File: src/rtl/tablero_pkg.sv
`default_nettype none
// ============================================================================
//  Module   : tablero_pkg
//  Purpose  : Shared board geometry, board bitmap type and controller
//             state encoding for the Connect Four datapath.
//  Revision : 1.0 - initial release
// ============================================================================
package tablero_pkg;

    localparam int ROWS      = 6;
    localparam int COLS      = 7;
    localparam int MAX_MOVES = ROWS * COLS;

    // One bit per cell, row 0 is the bottom of the board
    typedef logic [ROWS-1:0][COLS-1:0] board_t;

    typedef enum logic [2:0] {
        ST_WAIT  = 3'd0,
        ST_SCAN  = 3'd1,
        ST_PLACE = 3'd2,
        ST_CHECK = 3'd3,
        ST_END   = 3'd4
    } state_t;

endpackage
`default_nettype wire

File: src/rtl/colocador_ficha.sv
`default_nettype none
// ============================================================================
//  Module   : colocador_ficha
//  Purpose  : Move-placement controller. Accepts a column, drops the current
//             player's piece into the lowest free row, keeps one occupancy
//             bitmap per player, alternates turns and ends the game on the
//             external win flag or on a full board.
//  Options  : PLAY_TIMEOUT_EN - forfeit the turn after TIMEOUT_CYCLES idle
//             cycles in WAIT; when undefined `timeout` is tied low.
//  Revision : 1.0 - initial release
// ============================================================================
module colocador_ficha
    import tablero_pkg::*;
#(
    parameter int rows           = ROWS,
    parameter int columns        = COLS,
    parameter int TIMEOUT_CYCLES = 100
) (
    input  logic                          clk,
    input  logic                          rst,
    input  logic                          col_valid,
    input  logic [2:0]                    col_sel,
    output logic                          col_ready,
    output logic                          col_err,
    output logic                          jugador,
    output logic [rows-1:0][columns-1:0]  board_j0,
    output logic [rows-1:0][columns-1:0]  board_j1,
    output logic [rows-1:0][columns-1:0]  board_chk,
    input  logic                          ganador_in,
    output logic                          game_over,
    output logic                          winner_valid,
    output logic                          winner,
    output logic                          draw,
    output logic                          timeout
);

    localparam int ROW_W      = (rows > 1) ? $clog2(rows) : 1;
    localparam int FULL_MOVES = rows * columns;

    state_t                       r_state;
    state_t                       w_next;
    logic [2:0]                   r_col;
    logic [ROW_W-1:0]             r_row;
    logic [5:0]                   r_moves;
    logic [rows-1:0][columns-1:0] w_occ;
    logic                         w_col_bad;
    logic                         w_cell_busy;
    logic                         w_accept;

    assign w_occ     = board_j0 | board_j1;
    assign board_chk = jugador ? board_j1 : board_j0;
    assign w_accept  = (r_state == ST_WAIT) && col_valid && !w_col_bad;

    // Reject out-of-range columns and columns whose top cell is taken
    always_comb begin
        w_col_bad = 1'b1;
        for (int c = 0; c < columns; c++) begin
            if (col_sel == 3'(c)) begin
                w_col_bad = w_occ[rows-1][c];
            end
        end
    end

    // Occupancy of the cell currently addressed by the scan pointer
    always_comb begin
        w_cell_busy = 1'b0;
        for (int r = 0; r < rows; r++) begin
            for (int c = 0; c < columns; c++) begin
                if ((r_row == ROW_W'(r)) && (r_col == 3'(c))) begin
                    w_cell_busy = w_occ[r][c];
                end
            end
        end
    end

    // State register
    always_ff @(posedge clk) begin
        if (rst) begin
            r_state <= ST_WAIT;
        end else begin
            r_state <= w_next;
        end
    end

    // Next-state decode and state-derived outputs
    always_comb begin
        w_next    = r_state;
        col_ready = 1'b0;
        game_over = 1'b0;
        unique case (r_state)
            ST_WAIT: begin
                col_ready = 1'b1;
                if (w_accept) begin
                    w_next = ST_SCAN;
                end
            end
            ST_SCAN: begin
                if (!w_cell_busy) begin
                    w_next = ST_PLACE;
                end
            end
            ST_PLACE: begin
                w_next = ST_CHECK;
            end
            ST_CHECK: begin
                // ganador_in is combinational from board_chk, already updated here
                if (ganador_in || (r_moves == 6'(FULL_MOVES))) begin
                    w_next = ST_END;
                end else begin
                    w_next = ST_WAIT;
                end
            end
            ST_END: begin
                game_over = 1'b1;
            end
            default: begin
                w_next = ST_WAIT;
            end
        endcase
    end

`ifdef PLAY_TIMEOUT_EN
    localparam int TO_W = $clog2(TIMEOUT_CYCLES + 1);
    logic [TO_W-1:0] r_to_cnt;
`else
    logic unused_timeout_cfg;
    assign unused_timeout_cfg = (TIMEOUT_CYCLES > 0);
    assign timeout            = 1'b0;
`endif

    // Datapath: request latch, row scan, bitmaps, move counter, turn and result flags
    always_ff @(posedge clk) begin
        if (rst) begin
            col_err      <= 1'b0;
            r_col        <= '0;
            r_row        <= '0;
            r_moves      <= '0;
            board_j0     <= '0;
            board_j1     <= '0;
            jugador      <= 1'b0;
            winner_valid <= 1'b0;
            winner       <= 1'b0;
            draw         <= 1'b0;
`ifdef PLAY_TIMEOUT_EN
            timeout      <= 1'b0;
            r_to_cnt     <= '0;
`endif
        end else begin
            col_err <= 1'b0;
`ifdef PLAY_TIMEOUT_EN
            timeout <= 1'b0;
            // Holding the counter at zero outside WAIT clears it on re-entry
            if (r_state != ST_WAIT) begin
                r_to_cnt <= '0;
            end
`endif
            case (r_state)
                ST_WAIT: begin
                    if (col_valid && w_col_bad) begin
                        col_err <= 1'b1;
                    end else if (col_valid) begin
                        r_col <= col_sel;
                        r_row <= '0;
                    end
`ifdef PLAY_TIMEOUT_EN
                    // An accepted request in the expiry cycle takes priority
                    if (w_accept) begin
                        r_to_cnt <= '0;
                    end else if (r_to_cnt == TO_W'(TIMEOUT_CYCLES - 1)) begin
                        timeout  <= 1'b1;
                        jugador  <= ~jugador;
                        r_to_cnt <= '0;
                    end else begin
                        r_to_cnt <= r_to_cnt + TO_W'(1);
                    end
`endif
                end
                ST_SCAN: begin
                    // A free row exists: the top cell was checked on acceptance
                    if (w_cell_busy) begin
                        r_row <= r_row + ROW_W'(1);
                    end
                end
                ST_PLACE: begin
                    for (int r = 0; r < rows; r++) begin
                        for (int c = 0; c < columns; c++) begin
                            if ((r_row == ROW_W'(r)) && (r_col == 3'(c))) begin
                                if (jugador) begin
                                    board_j1[r][c] <= 1'b1;
                                end else begin
                                    board_j0[r][c] <= 1'b1;
                                end
                            end
                        end
                    end
                    r_moves <= r_moves + 6'd1;
                end
                ST_CHECK: begin
                    if (ganador_in) begin
                        winner_valid <= 1'b1;
                        winner       <= jugador;
                    end else if (r_moves == 6'(FULL_MOVES)) begin
                        draw <= 1'b1;
                    end else begin
                        jugador <= ~jugador;
                    end
                end
                default: begin
                end
            endcase
        end
    end

endmodule
`default_nettype wire

File: config.mk
export PLATFORM = ihp-sg13g2
export DESIGN_NAME = colocador_ficha
export DESIGN_NICKNAME = d
export VERILOG_FILES = /design/src/rtl/tablero_pkg.sv /design/src/rtl/colocador_ficha.sv
export SDC_FILE = /design/constraint.sdc
export NUM_CORES = 1
export LEC_CHECK = 0
export ABC_AREA = 1
export BUFFER_PORTS_ARGS = -buffer_cell sg13g2_buf_4
export CAP_MARGIN = 20
export CELL_PAD_IN_SITES_DETAIL_PLACEMENT = 0
export CELL_PAD_IN_SITES_GLOBAL_PLACEMENT = 1
export CORE_ASPECT_RATIO = 1.4
export CORE_MARGIN = 24
export CORE_UTILIZATION = 46
export DETAILED_ROUTE_END_ITERATION = 16
export PLACE_DENSITY = 0.95
export SYNTH_ARGS = -nofsm -noshare
export SYNTH_HDL_FRONTEND = slang
export SYNTH_SLANG_ARGS = --single-unit
File: constraint.sdc
create_clock -name clk -period 3.8 [get_ports clk]
set_clock_uncertainty 0.2 [all_clocks]
set_input_delay 0.19 -clock clk [delete_from_list [all_inputs] [get_ports clk]]
set_output_delay 0.19 -clock clk [all_outputs]
set_load 0.1 [all_outputs]
Yosys cells after proc, flatten, opt, wreduce, memory -nomap -nowiden --
Index checks and enable logic that the tools add are counted.
Storage, ports and cells: input port bits 7, memory bits (writable) 0, memories 0, register bits 104, bits in read-only memories 0, bits in latches 0
Operators by class: equal/unequal tests 27, reduce and logical (&&, ||, !) cells 143, order comparisons 0, shift operators 0, div/mod/pow operators 0, add/subtract/negate cells 2, muxes and demuxes 61, bitwise operators 7, multiply operators 0
Operators by type and width (number):
- AND reduction 3 bit | 88
- two-way mux 1 bit | 52
- logical AND 1 bit | 45
- two-way mux 42 bit | 1
- bitwise OR 42 bit | 1
- == test 3 bit (second input constant) | 9
- == test 3 x 2 -> 1 bit (second input constant) | 8
- two-way mux 3 bit | 6
- one-hot mux 3 bit (5 select lines) | 1
- == test 3 x 1 -> 1 bit (second input constant) | 4
- zero test 3 bit | 4
- != test 2 bit (second input constant) | 5
- adder 6 x 1 -> 6 bit (second input constant) | 1
- == test 6 bit (second input constant) | 1
- inverter 1 bit | 6
- one-hot mux 3 bit (2 select lines) | 1
- AND reduction 4 bit | 1
- adder 3 x 1 -> 3 bit (second input constant) | 1
- AND reduction 2 bit | 1
- nonzero test 2 bit | 1
- OR reduction 2 bit | 1
- zero test 1 bit | 1
- logical OR 1 bit | 1

Depth between registers and ports, before layout --
depth in word-level cells 46, mapped depth 15, gate-level depth less buffers 13

Worst setup path before layout --
No wires, ideal clock.
path kind register to register, start register r_state[2], end register r_state[1], data arrival time 1.821 ns, path slack 1.650 ns, buffers on the path 1, data required time 3.471 ns, cell stages (with the launch flop) 8, cell sequence dfrbpq_1 -> nor3_1 -> nand2_1 -> nand2b_1 -> buf_2 -> nand2_1 -> nand2_1 -> nor3_1
Between the ends: longest elaborated chain between the ends 5
Ends and longest elaborated chain:
- from (decl) | RTL line colocador_ficha.sv:40 | state_t r_state;
- from (signal assigned) | RTL line colocador_ficha.sv:81 | r_state <= w_next;
- zero test 3 bit | RTL line colocador_ficha.sv:52, colocador_ficha.sv:90
- logical AND 1 bit (2 in series) | RTL line colocador_ficha.sv:52 | assign w_accept = (r_state == ST_WAIT) && col_valid && !w_col_bad;
- != test 2 bit (no source line)
- AND reduction 3 bit (no source line)
Several ways; a longest one is shown, not always the timed one. A chain may end at the register's enable or synchronous reset.

==> results.md <==
- Clock latency on the worst-skew pair: slightly above 0.3 ns
- Net Sw Power: around 470 uW
- Failing checks: max-fanout violations
- Setup crit end kind: output port
- P per Cell Area: 187 mW/mm2
- Yosys warnings: 1
- Commonest non-fill, non-tap cell in the layout: nand2_1
- ANT cells: 0
- Detail Route Antenna Nets: 0
- Site Rows: 47
- Max Cap Viol: 0
- Post-CTS Setup Inserts: 0
- Post-Syn Area: ~0.011 mm2
- Grt total ovfl: 0
- Vias in the first global route: 5,565
- Worst-path clk slew: approximately 0.03 ns
- Cell Chain, Critical Path: buf_1, buf_1, buf_1, buf_1, buf_1, nand2_1, o21ai_1, buf_4
- Setup TNS Final: 0 ns
- CP max-delay cell: dfrbpq_1
- Post-Place Cells: 1,026
- Drt drc: 0
- Fin cells: ~1,100
- Clk root buf: buf_8
- Most frequent CP cell: buf_1
- Outcome: complete, but fails checks
- Worst Hold Class: reg -> reg
- Final setup violation count: 0
- Sequential fraction of the synthesis area: 47.2%
- CP Launch Type: register
- WS Path Type: reg -> out
- DR vias: 5,512
- Crit path buf inv count: 6
- Worst reg2reg setup slack: 1.82 ns
- H-tree levels: 4
- Fill count: 1,280
- Core area: approximately 0.023 mm2
- Final total power: 2.64 mW
- Wire length on Metal2: between 10 and 15 mm
- Clock power share: 36.6%
- Logic pwr share: under 10%
- Drt via density: 5.21
- # Taps: 0
- Metal3 WL post-DR: 10.8 mm
- GRT Total Usage: 8.40%
- Clk buf depth: 2
- Slew Limit Fails: 0
- Yosys reg bits: between 100 and 150
- Storage cell area: 0.00509 mm2
- Max Freq: approximately 460 MHz
- Mapped Cells: around 800
- Internal power: about 2.2 mW
- Avg Synthesized Cell Area: around 14 um2
- Sw Ratio: ~18%
- Crit path DAT: approximately 1.8 ns
- WL Metal4: 751 um
- Clk sink count: 104
- Antenna violations before repair: 0
- Largest net degree at the start of global routing: 17
- RSZ-0062 raised after global routing: no
- Tmin final: 2.18 ns
- Drt first pass iters: 5
- DR iter-0 viols: 329
- Leak Pwr: 632 nW
- Pins over their fanout limit: 1
- Final Hold Fails: 0
- Hpwl dp: 20.6 mm
- Flop pwr share: a little under three fifths
- Post-synth cell types: 24
- Most frequent cells in the layout: nand2_1 (229), buf_4 (139), inv_1 (110)
- WP data required: 3.41 ns
- Fin Hold WS: 0.0898 ns
- Slowest Stage Delay on Critical Path: 0.23 ns
- Final wirelength: 24.7 mm
- Period Utilization, post-route: roughly 57%
- Initial core utilization: between 40% and 50%
- Cts bufs inserted: 17
- Die ar.: 0.0407 mm2
- CP Max Fanout: 8
- Peak supply drop: 3210 uV
- RD Place Congestion: 0.553
- Routed len/inst: 23.4 um
- Die H: 229 um
- Area grow syn2layout: 31.0%
- Family with the most delay on the worst path: buffers and inverters
- Worst slew margin: between 70% and 80%
- Share of layout cells above drive strength 1: roughly a fifth
- Port bufs: around 140
- Area of the multi-input gates: 0.00441 mm2
- First-pass GRT wire length: 37.9 mm
- Worst Tran Pin Value: between 0.5 and 0.6 ns
- TritonCTS clock tree: built
- Final net count: ~1,100
- IO Count: 141
- Width of the die: 178 um
- Post-layout util: 61.7%
==> flip-flops by register name (all words and copies together), names as in the netlist <==
register      flops
jugador           1
winner            1
r_col             3
board_j0         42
board_j1         42
col_err           1
r_moves           6
draw              1
r_state           3
winner_valid      1
r_row             3
==> Yosys cell counts <==
| cell type | count | area (um2) |
|---|---|---|
| nor2_2 | 31 | 337 |
| nor3_1 | 15 | 136 |
| nand2_1 | 229 | 1660 |
| nor2b_1 | 6 | 54.4 |
| nand2b_1 | 2 | 18.1 |
| tiehi | 1 | 7.26 |
| o21ai_1 | 50 | 454 |
| dfrbpq_1 | 104 | 5090 |
| tielo | 1 | 7.26 |
| inv_8 | 6 | 109 |
| buf_8 | 6 | 142 |
| buf_2 | 4 | 36.3 |
| nand2_2 | 10 | 109 |
| nor3_2 | 5 | 81.6 |
| nor2_1 | 45 | 327 |
| inv_4 | 1 | 10.9 |
| and2_1 | 1 | 9.07 |
| buf_16 | 2 | 90.7 |
| nand3_1 | 35 | 318 |
| buf_1 | 32 | 232 |
| inv_1 | 102 | 555 |
| a21oi_1 | 99 | 898 |
| buf_4 | 7 | 102 |
| a22oi_1 | 1 | 10.8 |
==> stage by stage <==
| step | cell area [um2] | worst slack (ns) |
|---|---|---|
| 2_1_floorplan | 11500 | 1.65 |
| 5_1_grt | 14100 | 1.41 |
| 6_report | 14100 | 1.62 |
| 3_3_place_gp | 13300 | 1.86 |
| 4_1_cts | 14100 | 1.57 |
| 3_5_place_dp | 13300 | 1.87 |
==> timing repair <==
item,CTS,global route
hold buffers,6,0
endpoints found under the hold margin,13,0
resized for setup,0,0
==> logic make-up after synthesis <==
| kind of cell | synth area share [%] |
|---|---|
| simple gates | 28.3 |
| other cells | 0.134 |
| flops | 47.2 |
| buf+inv | 11.8 |
| compound gates | 12.6 |
==> power groups by stage <==
stage | clock (mW) | sequential, mW | combinational (mW)
finish | 0.969 | 1.51 | 0.164
global placement | 0 | 1.53 | 0.157
detailed placement | 0 | 1.53 | 0.158
CTS | 0.982 | 1.51 | 0.162
global route | 1.03 | 1.51 | 0.181
floorplan | 0 | 1.52 | 0.145
==> final timing paths <==
kind                               start            end  cells after the start
worst max-delay path             jugador  board_chk[33]                      8
worst min-delay path                draw           draw                      2
worst max register to register  r_row[0]       r_row[1]                     13
worst min register to register      draw           draw                      2
==> area by class of cell <==
class	instances	area share (%)
Clock inverter	8	0.308
Inverter	109	4.77
Clock buffer	17	5.30
Timing Repair Buffer	185	17.0
Tie cell	105	5.39
Multi-Input combinational cell	529	31.2
Sequential cell	104	36.0
==> tightest hold or removal path: cells and delay by family (launching register included) <==
family / cells / cell delay [ns]
AOI/OAI and AO/OA: 1 / 0.05
DFF: 1 / 0.18
and+or+nand+nor: 1 / 0.03
==> per-layer routing <==
| metal | vias to the layer above | global-route usage [%] | share of wire, % |
|---|---|---|---|
| Metal5 | - | 0 | 0 |
| Metal4 | 0 | 0.168 | 3.0 |
| Metal3 | 103 | 12.7 | 44 |
| Metal2 | 2440 | 21.7 | 53 |
| Metal1 | 2969 | - | - |
(Power assumes the default switching activity.)
